<file path="src/rtl/mem_port_arbiter.sv">
// Arbitrates the shared program/data memory between the CPU and the loader/dump port.
// CPU wins by default; a burst counter hands the memory to a waiting loader periodically.
module mem_port_arbiter #(
    parameter int ADDR_W    = 6,
    parameter int DATA_W    = 8,
    parameter int MAX_BURST = 4
) (
    input  logic              clk,
    input  logic              rst,
    input  logic              cpu_rd,
    input  logic              cpu_wr,
    input  logic [ADDR_W-1:0] cpu_adr,
    input  logic [DATA_W-1:0] cpu_wdata,
    output logic [DATA_W-1:0] cpu_rdata,
    output logic              cpu_stall,
    input  logic              ld_req,
    input  logic              ld_we,
    input  logic [ADDR_W-1:0] ld_adr,
    input  logic [DATA_W-1:0] ld_wdata,
    input  logic              ld_lock,
    output logic              ld_gnt,
    output logic [DATA_W-1:0] ld_rdata,
    output logic              ld_rvalid,
    output logic              mem_rd,
    output logic              mem_wr,
    output logic [ADDR_W-1:0] mem_adr,
    output logic [DATA_W-1:0] mem_wdata,
    input  logic [DATA_W-1:0] mem_rdata,
    output logic              err
);

    localparam int              CNT_W   = $clog2(MAX_BURST + 1);
    localparam logic [CNT_W-1:0] CNT_MAX = CNT_W'(MAX_BURST);

    typedef enum logic [1:0] {
        OWN_IDLE = 2'd0,
        OWN_CPU  = 2'd1,
        OWN_LD   = 2'd2
    } owner_t;

    owner_t             owner_q, owner_d;
    logic [CNT_W-1:0]   cnt_q, cnt_d;
    logic [DATA_W-1:0]  ld_rdata_q, ld_rdata_d;
    logic               ld_rvalid_q, ld_rvalid_d;
    logic               err_q, err_d;

    logic               cpu_req;
    logic               ld_win;
    logic               gnt_cpu;
    logic               gnt_ld;
    logic [CNT_W-1:0]   cnt_run;

    // Grants are gated by rst so nothing can reach the memory while reset is held.
    always_comb begin
        cpu_req = cpu_rd | cpu_wr;
        ld_win  = ld_req & (ld_lock | ~cpu_req | (cnt_q == CNT_MAX));
        gnt_ld  = rst & ld_win;
        gnt_cpu = rst & cpu_req & ~ld_win & ~ld_lock;
    end

    always_comb begin
        owner_d = OWN_IDLE;
        if (gnt_ld) begin
            owner_d = OWN_LD;
        end else if (gnt_cpu) begin
            owner_d = OWN_CPU;
        end

        // The counter only carries a run of back-to-back CPU grants.
        cnt_run = (owner_q == OWN_CPU) ? cnt_q : '0;
        cnt_d   = cnt_q;
        if (!ld_req || gnt_ld) begin
            cnt_d = '0;
        end else if (gnt_cpu) begin
            cnt_d = (cnt_run == CNT_MAX) ? cnt_run : cnt_run + 1'b1;
        end

        ld_rvalid_d = gnt_ld & ~ld_we;
        ld_rdata_d  = (gnt_ld & ~ld_we) ? mem_rdata : ld_rdata_q;
        err_d       = err_q | (cpu_rd & cpu_wr);
    end

    always_comb begin
        mem_rd    = 1'b0;
        mem_wr    = 1'b0;
        mem_adr   = '0;
        mem_wdata = '0;
        cpu_rdata = '0;
        if (gnt_ld) begin
            mem_adr   = ld_adr;
            mem_wdata = ld_wdata;
            mem_wr    = ld_we;
            mem_rd    = ~ld_we;
        end else if (gnt_cpu) begin
            mem_adr   = cpu_adr;
            mem_wdata = cpu_wdata;
            mem_wr    = cpu_wr;
            mem_rd    = cpu_rd & ~cpu_wr;
            cpu_rdata = cpu_rd ? mem_rdata : '0;
        end
        ld_gnt    = gnt_ld;
        cpu_stall = rst & cpu_req & ~gnt_cpu;
    end

    always_ff @(posedge clk) begin
        if (!rst) begin
            owner_q     <= OWN_IDLE;
            cnt_q       <= '0;
            ld_rdata_q  <= '0;
            ld_rvalid_q <= 1'b0;
            err_q       <= 1'b0;
        end else begin
            owner_q     <= owner_d;
            cnt_q       <= cnt_d;
            ld_rdata_q  <= ld_rdata_d;
            ld_rvalid_q <= ld_rvalid_d;
            err_q       <= err_d;
        end
    end

    assign ld_rdata  = ld_rdata_q;
    assign ld_rvalid = ld_rvalid_q;
    assign err       = err_q;

endmodule

</file>
<file path="config.mk">
export PLATFORM = ihp-sg13g2
export DESIGN_NAME = mem_port_arbiter
export DESIGN_NICKNAME = d
export VERILOG_FILES = /design/src/rtl/mem_port_arbiter.sv
export SDC_FILE = /design/constraint.sdc
export NUM_CORES = 1
export LEC_CHECK = 0
export ABC_AREA = 1
export BUFFER_PORTS_ARGS = -buffer_cell sg13g2_buf_2
export CORE_MARGIN = 18
export CORE_UTILIZATION = 46
export DETAILED_ROUTE_END_ITERATION = 8
export GPL_TIMING_DRIVEN = 0
export PLACE_DENSITY_LB_ADDON = 0.05
export SYNTH_ARGS = -nofsm -noshare
export SYNTH_HDL_FRONTEND = slang
export SYNTH_SLANG_ARGS = --single-unit
export TNS_END_PERCENT = 1
</file>
<file path="constraint.sdc">
create_clock -name clk -period 3 [get_ports clk]
set_clock_uncertainty 0.15 [all_clocks]
set_input_delay 0.75 -clock clk [delete_from_list [all_inputs] [get_ports clk]]
set_output_delay 0.75 -clock clk [all_outputs]
set_load 0.01 [all_outputs]
</file>
==> run metrics, run 1 <==
pins over their fanout limit 0; DRT iter0 DRCs 63; vias per cell about 4.6; drt drc 0; clk sink count 15; final antenna-violating net count 0; unrepaired setup endpoints after global routing no; Pre-Repair DR Iteration Count 4; Boundary Pins 79; result of the run complete, no violations; master cell of the clock root buffer buf_2; post-CTS clock slew at the launch and capture registers of the worst setup and hold paths 0.05 ns; crit-path max cell delay 0.17 ns; number of vias in the routed layout ~1200; CP max stage cell buf_1; relative slew slack 0.928; post-detail-place hpwl 4250 um; cell count after synthesis between 100 and 150; total gr overflow 0; most used cell along the critical path nor2_2; insertion delay of the later-clocked pin in the worst-skew pair approximately 0.19 ns; global-route total usage across every layer 0.0762; Mean Syn Cell Area 12.1 um2; P_leak 81.0 nW; # H-tree levels 2; number of global-route vias before repair 1180; proportion of synthesized chip area in sequential cells 0.415; initial antenna violation count 0; effective utilization at floorplan 0.477; max capacitance violation total 0; first-pass GRT wire length 7580 um; count of final max-slew check failures 0; tap cell count 0; signed area change from the synthesized netlist to the final layout 51.8%; number of endpoints with negative hold slack in the final report 0; area of the core 0.00372 mm2; largest net degree at the start of global routing 9; routed len/inst 19.6 um; Longest Clk Path Bufs 2; total power divided by cell area 165 mW/mm2; CP Max Fanout 8; Register-to-Register Path Depth 11; critical setup path kind in -> out; Peak VDD IR roughly 1.7 mV; Ys Warns 1; CP endpoint kind primary output; worst min-delay path category reg -> reg; Post-Route WL around 5000 um; Port-buffer cells 77; Num CTS Buffers 5; clock tree from TritonCTS done; FILL cells 189; vertical extent of the die 98.1 um; final weighted congestion of routability-driven global placement 0.623; worst hold path stage count 2; number of distinct standard cells referenced by the synthesized netlist 20; list of cells traversed by the critical path buf_2, nor2_2, nor2_2, nand2_2, nand2_2, nor2_2, nand2b_2, buf_4, buf_1, buf_8, buf_1, nand2_1, buf_2; final net count 297; slew at the pin closest to its max-slew limit 0.180 ns; final sum of negative setup slack 0 ns; setup violation total in the final timing report 0; post-layout power 0.000443 W; Period minus WS final 2.82 ns; Site Rows 16; number of flip-flops and latches in the synthesized netlist 15; critical path startpoint category input pin; DIE AREA a little under 0.01 mm2; Fmax achieved 0.354 GHz; Required @ worst endpoint around 2.1 ns; period utilisation layout 0.941; signal arrival time at the worst endpoint 1.92 ns; Diodes inserted 0; chip width 98.1 um; share of post-route cells with drive strength above 1 0.391; cell area after synthesis ~0.0018 mm2
[area by class of cell]
| class | count | area, um2 | share of cell area |
|---|---|---|---|
| Clock buffer | 5 | 45.4 | 0.0169 |
| Timing Repair Buffer | 86 | 764 | 0.284 |
| Tie cell | 15 | 109 | 0.0405 |
| Buffer | 5 | 63.5 | 0.0236 |
| Sequential cell | 15 | 735 | 0.273 |
| Multi-Input combinational cell | 89 | 760 | 0.283 |
| Clock inverter | 1 | 5.44 | 0.00202 |
| Inverter | 37 | 209 | 0.0775 |
[final timing paths]
kind         slack, ns                       end             startpoint
max               0.18                    mem_rd                 cpu_rd
min               0.15            err$_SDFF_PN0_         err$_SDFF_PN0_
max reg2reg       1.47  ld_rdata[3]$_SDFFE_PN0P_  cnt_q[0]$_SDFFE_PP0P_
min reg2reg       0.15            err$_SDFF_PN0_         err$_SDFF_PN0_
[report_power, final]
part           internal [W]  switching [W]
clock             0.0000339      0.0000467
combinational     0.0000375      0.0000409
sequential         0.000281     0.00000283
[state kept, by name, summed over array words and instances, names as in the netlist]
signal,cells
ld_rdata,8
cnt_q,3
owner_q,2
err,1
ld_rvalid,1
[cell usage in the layout, fill, tap and decap left out, types with 5 or more instances in the layout]
| cell | n |
|---|---|
| tiehi | 15 |
| a21oi_1 | 6 |
| nand2_1 | 34 |
| o21ai_1 | 24 |
| nor2_1 | 10 |
| nand2_2 | 5 |
| buf_1 | 10 |
| inv_1 | 36 |
| dfrbpq_1 | 15 |
| buf_2 | 84 |
[cell usage after synthesis]
library cell  instances  area (um2)
dfrbpq_1             15         735
a21oi_2               1        14.5
nand2b_2              1        14.5
nor3_1                1        9.07
nand2_1              34         247
o21ai_1              24         218
tiehi                 1        7.26
nand2_2               5        54.4
nand4_1               1        10.9
inv_1                36         196
buf_8                 1        23.6
inv_4                 1        10.9
a21oi_1               6        54.4
buf_4                 1        14.5
nor2_2                4        43.5
nor2b_1               1        9.07
nand3b_1              1        12.7
nor2_1               10        72.6
buf_2                 2        18.1
buf_1                 1        7.26
[per-stage QoR]
stage | cells | setup WS (ns) | instance area [um2] | utilization | hold WS [ns]
detailed placement | 243 | 0.0621 | 2610 | 0.702 | 0.137
floorplan | 161 | 0.680 | 1870 | - | 0.137
global route | 253 | 0.0357 | 2690 | 0.724 | 0.188
CTS | 249 | 0.0551 | 2660 | 0.716 | 0.150
finish | 253 | 0.178 | 2690 | 0.724 | 0.149
global placement | 238 | 0.456 | 2570 | 0.692 | 0.124
[layer usage]
metal | GRT usage | routed length, um | vias up
Metal2 | 0.204 | 2740 | 498
Metal5 | 0 | 0 | -
Metal1 | - | - | 647
Metal4 | 0 | 127 | 0
Metal3 | 0.113 | 2080 | 24
[worst max-delay path, delay by kind of cell]
family                 cells  cell delay (ns)
and+or+nand+nor            7             0.45
buffers and inverters      6             0.72
[cells by family after synthesis]
| group | count (synthesis) | share of synthesized area |
|---|---|---|
| flip-flops | 15 | 0.415 |
| AO/OA/AOI/OAI | 31 | 0.162 |
| buffers and inverters | 42 | 0.153 |
| other | 1 | 0.00409 |
| AND/OR/NAND/NOR | 58 | 0.267 |
[timing repair]
action,in CTS,in global routing
setup buffers,0,4
resized for setup,0,1
setup endpoints to repair,0,1
hold buffers,0,0
hold endpoints to repair,0,0
No activity file was read; power rests on OpenSTA's default activity.
==> inputs of run 2 (changes only) <==
--- a/config.mk
+++ b/config.mk
@@ -7,8 +7,11 @@
 export LEC_CHECK = 0
 export ABC_AREA = 1
 export BUFFER_PORTS_ARGS = -buffer_cell sg13g2_buf_2
+export CELL_PAD_IN_SITES_DETAIL_PLACEMENT = 1
+export CELL_PAD_IN_SITES_GLOBAL_PLACEMENT = 1
 export CORE_MARGIN = 18
-export CORE_UTILIZATION = 46
+export CORE_UTILIZATION = 31
+export CTS_CLUSTER_SIZE = 6
 export DETAILED_ROUTE_END_ITERATION = 8
 export GPL_TIMING_DRIVEN = 0
 export PLACE_DENSITY_LB_ADDON = 0.05
==> run 2 against run 1 <==
Total power rose by 6.8%. Via count fell by 2.7%. Clock-buffer cell count did not move. Sequential share of layout area fell by 0.055 points. Routed wire length rose by 12%. Setup slack got worse by 0.027 ns. Critical endpoint unchanged. Largest cell class unchanged. Global-route usage fell by 1.3 points. Highest routed layer unchanged. Register-to-register slack improved by 0.02 ns.
==> run metrics, run 2 (same netlist as run 1, synthesis figures left out) <==
result of the run complete, no violations (unchanged); DIE AREA 0.0125 mm2 (was 0.00962 mm2); final sum of negative setup slack 0 ns (unchanged); Port-buffer cells 77 (unchanged); WL Metal3 2290 um (was 2080 um); area of the core 0.00541 mm2 (was 0.00372 mm2); Period minus WS final 2.85 ns (was 2.82 ns); signal arrival time at the worst endpoint 1.95 ns (was 1.92 ns); total gr overflow 0 (unchanged); vias per cell 4.55 (was 4.62); cell family with most CP delay buffers and inverters (unchanged); insertion delay of the later-clocked pin in the worst-skew pair 0.18 ns (was 0.19 ns); Fmax achieved 0.351 GHz (was 0.354 GHz); total power divided by cell area 175 mW/mm2 (was 165 mW/mm2); crit-path max cell delay 0.18 ns (was 0.17 ns); number of vias in the routed layout 1138 (was 1169); share of post-route cells with drive strength above 1 0.396 (was 0.391); pins over their fanout limit 0 (unchanged); clk sink count 15 (unchanged); routed wire length on Metal4 30 um (was 127 um); number of endpoints with negative hold slack in the final report 0 (unchanged); Num CTS Buffers 5 (unchanged); final weighted congestion of routability-driven global placement 0.612 (was 0.623); CP max stage cell buf_1 (unchanged); list of cells traversed by the critical path buf_2, nor2_2, nor2_2, nand2_2, nand2_2, nor2_2, nand2b_2, buf_4, buf_1, buf_8, buf_1, nand2_1, buf_2 (unchanged); Site Rows 19 (was 16); routed len/inst 22.1 um (was 19.6 um); clock tree from TritonCTS done (unchanged); start of the worst register-to-register path cnt_q[0]$_SDFFE_PP0P_ (unchanged); hold slack final 0.146 ns (was 0.149 ns); Diodes inserted 0 (unchanged); critical path startpoint category input pin (unchanged); Pre-Repair DR Iteration Count 4 (unchanged); capture point of the worst reg-to-reg path ld_rdata[4]$_SDFFE_PN0P_ (was ld_rdata[3]$_SDFFE_PN0P_); CP Max Fanout 8 (unchanged); Required @ worst endpoint 2.10 ns (about the same); number of global-route vias before repair 1256 (was 1180); Peak VDD IR 2.05 mV (was 1.70 mV); first-pass GRT wire length 8430 um (was 7580 um); Register-to-Register Path Depth 11 (unchanged); initial antenna violation count 0 (unchanged); unrepaired setup endpoints after global routing no (unchanged); period utilisation layout 0.950 (was 0.941); Metal2 Wirelength 3220 um (was 2740 um); worst setup path startpoint cpu_rd (unchanged); final worst-path setup slack 0.151 ns (was 0.178 ns); most used cell along the critical path nor2_2 (unchanged); setup slack, reg-to-reg 1.49 ns (was 1.47 ns); P_leak 155 nW (was 81.0 nW); most common cell after layout, fill and taps aside buf_2 (unchanged); post-detail-place hpwl 4800 um (was 4250 um); worst min-delay path category reg -> reg (unchanged); count of final max-slew check failures 0 (unchanged); final antenna-violating net count 0 (unchanged); effective utilization at floorplan 0.328 (was 0.477); drt drc 0 (unchanged); Longest Clk Path Bufs 2 (unchanged); Critical path destination mem_rd (unchanged); global-route total usage across every layer 0.0632 (was 0.0762); max capacitance violation total 0 (unchanged); DRT iter0 DRCs 51 (was 63); largest net degree at the start of global routing 9 (unchanged); setup violation total in the final timing report 0 (unchanged); final net count 294 (was 297); tap cell count 0 (unchanged); slew at the pin closest to its max-slew limit 0.193 ns (was 0.180 ns); critical setup path kind in -> out (unchanged); post-route design area 0.00270 mm2 (was 0.00269 mm2); most frequent cells in the layout 79 x buf_2, 36 x inv_1, 34 x nand2_1, 24 x o21ai_1 (was 84 x buf_2, 36 x inv_1, 34 x nand2_1, 24 x o21ai_1); post-CTS clock slew at the launch and capture registers of the worst setup and hold paths 0.04 ns (was 0.05 ns); # H-tree levels 2 (unchanged); relative slew slack 0.923 (was 0.928); buffers plus inverters on the worst setup path 6 (unchanged); chip width 112 um (was 98.1 um); vertical extent of the die 112 um (was 98.1 um); signed area change from the synthesized netlist to the final layout 52.1% (was 51.8%); worst setup slack after placement 0.000517 ns (was 0.0621 ns); placed instance area 0.00261 mm2 (unchanged); master cell of the clock root buffer buf_4 (was buf_2); CP endpoint kind primary output (unchanged); Post-Route WL 5530 um (was 4950 um); cell count along the critical path 13 (unchanged); number of flip-flops under the largest register name 8 (unchanged); Boundary Pins 79 (unchanged)
-- run 2: cell count changes in the layout (fill, tap and decap cells not counted) --
cell / before / now
buf_1: 10 / 7
buf_4: 1 / 6
buf_2: 84 / 79
-- run 2: power breakdown --
part / internal [W] / switching [W]
registers: 0.000282 / 0.00000276
clock network: 0.0000620 / 0.0000479
logic: 0.0000370 / 0.0000414
-- run 2: timing repair --
item | CTS | global route
resized for setup | 0 | 1
hold buffers | 0 | 0
setup buffers | 1 | 0
endpoints found under the setup margin | 1 | 4
pin swaps | 1 | 0
cloned | 0 | 0
-- run 2: per-layer routing --
layer	track usage	up-vias	share of wire
Metal5	0	-	0
Metal4	0	0	0.0054
Metal3	0.0972	10	0.41
Metal2	0.164	487	0.58
Metal1	-	641	-
-- run 2: area by class of cell --
class	count	area, um2
Tie cell	15	109
Sequential cell	15	735
Fill cell	442	2720
Clock inverter	1	5.44
Clock buffer	5	72.6
Timing Repair Buffer	83	742
Buffer	5	63.5
Inverter	37	209
Multi-Input combinational cell	89	760
-- run 2: worst reg2reg max path: cells and delay by family, from the launching register on --
kind | cells | stage delay [ns]
AO/OA/AOI/OAI | 1 | 0.12
AND/OR/NAND/NOR | 6 | 0.40
buffers and inverters | 4 | 0.51
flip-flops | 1 | 0.19
-- run 2: per-stage QoR --
step | utilization | instances | total power (W)
2_1_floorplan | - | 161 | 0.000322
3_3_place_gp | 0.475 | 238 | 0.000362
3_5_place_dp | 0.482 | 243 | 0.000366
4_1_cts | 0.498 | 250 | 0.000478
5_1_grt | 0.498 | 250 | 0.000496
6_report | 0.498 | 250 | 0.000473
-- run 2: worst min path at each step --
| stage | slack [ns] | from | cells after the start | to |
|---|---|---|---|---|
| floorplan | 0.14 | err$_SDFF_PN0_ | 2 | err$_SDFF_PN0_ |
| global placement | 0.13 | err$_SDFF_PN0_ | 2 | err$_SDFF_PN0_ |
| detailed placement | 0.14 | err$_SDFF_PN0_ | 2 | err$_SDFF_PN0_ |
| CTS | 0.15 | err$_SDFF_PN0_ | 2 | err$_SDFF_PN0_ |
| global route | 0.17 | err$_SDFF_PN0_ | 2 | err$_SDFF_PN0_ |
| finish | 0.15 | err$_SDFF_PN0_ | 2 | err$_SDFF_PN0_ |
==> inputs of run 3 (changes only) <==
--- a/config.mk
+++ b/config.mk
@@ -5,12 +5,12 @@
 export SDC_FILE = /design/constraint.sdc
 export NUM_CORES = 1
 export LEC_CHECK = 0
-export ABC_AREA = 1
+export ABC_AREA = 0
 export BUFFER_PORTS_ARGS = -buffer_cell sg13g2_buf_2
 export CELL_PAD_IN_SITES_DETAIL_PLACEMENT = 1
 export CELL_PAD_IN_SITES_GLOBAL_PLACEMENT = 1
 export CORE_MARGIN = 18
-export CORE_UTILIZATION = 31
+export CORE_UTILIZATION = 33
 export CTS_CLUSTER_SIZE = 6
 export DETAILED_ROUTE_END_ITERATION = 8
 export GPL_TIMING_DRIVEN = 0
@@ -18,4 +18,4 @@
 export SYNTH_ARGS = -nofsm -noshare
 export SYNTH_HDL_FRONTEND = slang
 export SYNTH_SLANG_ARGS = --single-unit
-export TNS_END_PERCENT = 1
+export TNS_END_PERCENT = 5
==> constraint.sdc (replaced) <==
create_clock -name clk -period 3 [get_ports clk]
set_clock_uncertainty 0.15 [all_clocks]
set_input_delay 0.75 -clock clk [delete_from_list [all_inputs] [get_ports clk]]
set_output_delay 0.75 -clock clk [all_outputs]
set_load 0.1 [all_outputs]
==> run 3 against run 2 <==
Final area grew 2.1%. Cell count shrank 8.8%. Total power grew 16%. Via count shrank 5.2%. Sequential cell count is the same. Utilization grew 2.4 points. Critical path type unchanged. Non-clock buffer count grew 5. Global-route usage shrank 0.10 points. Largest cell class is now multi-input gates.
==> run metrics, run 3 <==
Main synth FF type dfrbpq_1 (unchanged); Ys Warns 1 (unchanged); post-detail-place hpwl 4640 um (was 4800 um); final net count 272 (was 294); total gr overflow 0 (unchanged); Non-Filler Instances 228 (was 250); number of global-route vias before repair 1185 (was 1256); critical path startpoint category input pin (unchanged); Fmax achieved 0.357 GHz (was 0.351 GHz); fraction of post-synthesis cell area in the top cell type by area 0.409 (was 0.415); most common cell after layout, fill and taps aside buf_2 (unchanged); placed instance area 0.00265 mm2 (was 0.00261 mm2); largest net degree at the start of global routing 9 (unchanged); most used cell along the critical path buf_2 (was nor2_2); buffers plus inverters on the worst setup path 7 (was 6); drt drc 0 (unchanged); vias per cell 4.73 (was 4.55); instance count after placement with tap cells included 219 (was 243); tap cell count 0 (unchanged); signal arrival time at the worst endpoint 1.90 ns (was 1.95 ns); final sum of negative setup slack 0 ns (unchanged); list of cells traversed by the critical path buf_2, inv_8, a221oi_1, buf_2, buf_1, o21ai_1, buf_2, buf_1, o21ai_1, buf_2 (was buf_2, nor2_2, nor2_2, nand2_2, nand2_2, nor2_2, nand2b_2, buf_4, buf_1, buf_8, buf_1, nand2_1, buf_2); number of distinct standard cells referenced by the synthesized netlist 21 (was 20); pins over their fanout limit 0 (unchanged); cell count after synthesis 121 (was 147); post-CTS clock slew at the launch and capture registers of the worst setup and hold paths 0.03 ns (was 0.04 ns); top cells by area in the synthesized netlist dfrbpq_1 41%, and2_1 12%, a21o_1 11% (was dfrbpq_1 41%, nand2_1 14%, o21ai_1 12%); area of the core 0.00527 mm2 (was 0.00541 mm2); global-route total usage across every layer 0.0622 (was 0.0632); insertion delay of the later-clocked pin in the worst-skew pair 0.18 ns (about the same); proportion of synthesized chip area in sequential cells 0.409 (was 0.415); signed area change from the synthesized netlist to the final layout 53.1% (was 52.1%); share of post-route cells with drive strength above 1 0.395 (was 0.396); Site Rows 19 (unchanged); number of endpoints with negative hold slack in the final report 0 (unchanged); master cell of the clock root buffer buf_4 (unchanged); chip width 110 um (was 112 um); max capacitance violation total 0 (unchanged); crit-path max cell delay 0.24 ns (was 0.18 ns); most common cell in the netlist and2_1 (was inv_1); unrepaired setup endpoints after global routing no (unchanged); Period minus WS final 2.80 ns (was 2.85 ns); Register-to-Register Path Depth 7 (was 11); period utilisation layout 0.934 (was 0.950); Post-Route WL 5360 um (was 5530 um); Pre-Repair DR Iteration Count 4 (unchanged); # H-tree levels 2 (unchanged); result of the run complete, no violations (unchanged); worst hold path stage count 2 (unchanged); final antenna-violating net count 0 (unchanged); CP Max Fanout 8 (unchanged); Peak VDD IR 1.07 mV (was 2.05 mV); total power divided by cell area 199 mW/mm2 (was 175 mW/mm2); initial antenna violation count 0 (unchanged); hold-fix buffer count after cts 0 (unchanged); Diodes inserted 0 (unchanged); Num CTS Buffers 5 (unchanged); number of flip-flops and latches in the synthesized netlist 15 (unchanged); Required @ worst endpoint 2.10 ns (about the same); critical setup path kind in -> out (unchanged); vertical extent of the die 110 um (was 112 um); effective utilization at floorplan 0.341 (was 0.328); CP endpoint kind primary output (unchanged); Mean Syn Cell Area 14.9 um2 (was 12.1 um2); most frequent cells in the layout 80 x buf_2, 23 x and2_1, 16 x a21o_1 (was 79 x buf_2, 36 x inv_1, 34 x nand2_1, 24 x o21ai_1); clock tree from TritonCTS done (unchanged); DIE AREA 0.0121 mm2 (was 0.0125 mm2); CP max stage cell buf_2 (was buf_1); Port-buffer cells 78 (was 77); P_leak 148 nW (was 155 nW); number of vias in the routed layout 1079 (was 1138); DRT iter0 DRCs 61 (was 51); relative slew slack 0.910 (was 0.923); count of final max-slew check failures 0 (unchanged); final weighted congestion of routability-driven global placement 0.607 (was 0.612); cell area after synthesis 0.00180 mm2 (was 0.00177 mm2); cell family with most CP delay buffers and inverters (unchanged); Post-synth top cells 23 x and2_1, 16 x a21o_1, 15 x dfrbpq_1 (was 36 x inv_1, 34 x nand2_1, 24 x o21ai_1); worst min-delay path category reg -> reg (unchanged); cell count along the critical path 10 (was 13); Boundary Pins 79 (unchanged); routed len/inst 23.5 um (was 22.1 um); Final Core Density 0.522 (was 0.498); first-pass GRT wire length 8070 um (was 8430 um); post-route design area 0.00275 mm2 (was 0.00270 mm2); cell taking the most area after synthesis dfrbpq_1 (unchanged); number of flip-flops under the largest register name 8 (unchanged); Longest Clk Path Bufs 2 (unchanged); slew at the pin closest to its max-slew limit 0.226 ns (was 0.193 ns); setup violation total in the final timing report 0 (unchanged); clk sink count 15 (unchanged)
[run 3: routing by layer]
layer   global-route usage  vias up  routed length (um)
Metal3               0.102       10                2450
Metal2               0.154      473                2880
Metal4                   0        0                  33
Metal1                   -      596                   -
Metal5                   0        -                   0
[run 3: area by class of cell]
cell class	count	area, um2
fillers	408	2520
multi-input cells	84	884
repair buffers	87	775
flip-flops and latches	15	735
tie cells	15	109
inverters	15	94.3
plain buffers	6	78.0
clock buffers	5	72.6
clock inverters	1	5.44
[run 3: worst paths after layout]
path	startpoint	to	slack [ns]
max reg2reg	cnt_q[0]$_SDFFE_PP0P_	ld_rdata[5]$_SDFFE_PN0P_	1.60
min reg2reg	err$_SDFF_PN0_	err$_SDFF_PN0_	0.14
max	cpu_wr	mem_rd	0.20
min	err$_SDFF_PN0_	err$_SDFF_PN0_	0.14
[run 3: kinds of logic after synthesis]
group | share of synthesized area
simple gates | 0.233
compound gates | 0.170
buf+inv | 0.0959
flops | 0.409
mux | 0.0807
xor+xnor | 0.00807
other cells | 0.00404
[run 3: power by group]
part	switching (W)	internal (W)
clock	0.0000480	0.0000620
sequential	0.00000237	0.000280
combinational	0.000110	0.0000447
[run 3: worst reg2reg max path: stages, from the launching register on]
cell and delay, ns:
dfrbpq_1 0.23, inv_1 0.05, a221oi_1 0.14, buf_2 0.13
nand2b_1 0.09, buf_8 0.08, buf_1 0.19, mux2_1 0.21
[run 3: metrics by stage]
| stage | hold WS [ns] | total power, W | worst slack, ns |
|---|---|---|---|
| after floorplan | 0.175 | 0.000393 | 0.0892 |
| after global placement | 0.124 | 0.000435 | 0.272 |
| after detailed placement | 0.138 | 0.000439 | 0.0707 |
| after CTS | 0.147 | 0.000550 | 0.0603 |
| after global routing | 0.181 | 0.000567 | 0.0960 |
| final | 0.145 | 0.000547 | 0.199 |
[run 3: what timing repair did]
action | CTS | global route
gates resized for setup | 0 | 0
setup endpoints to repair | 0 | 7
setup buffers | 0 | 3
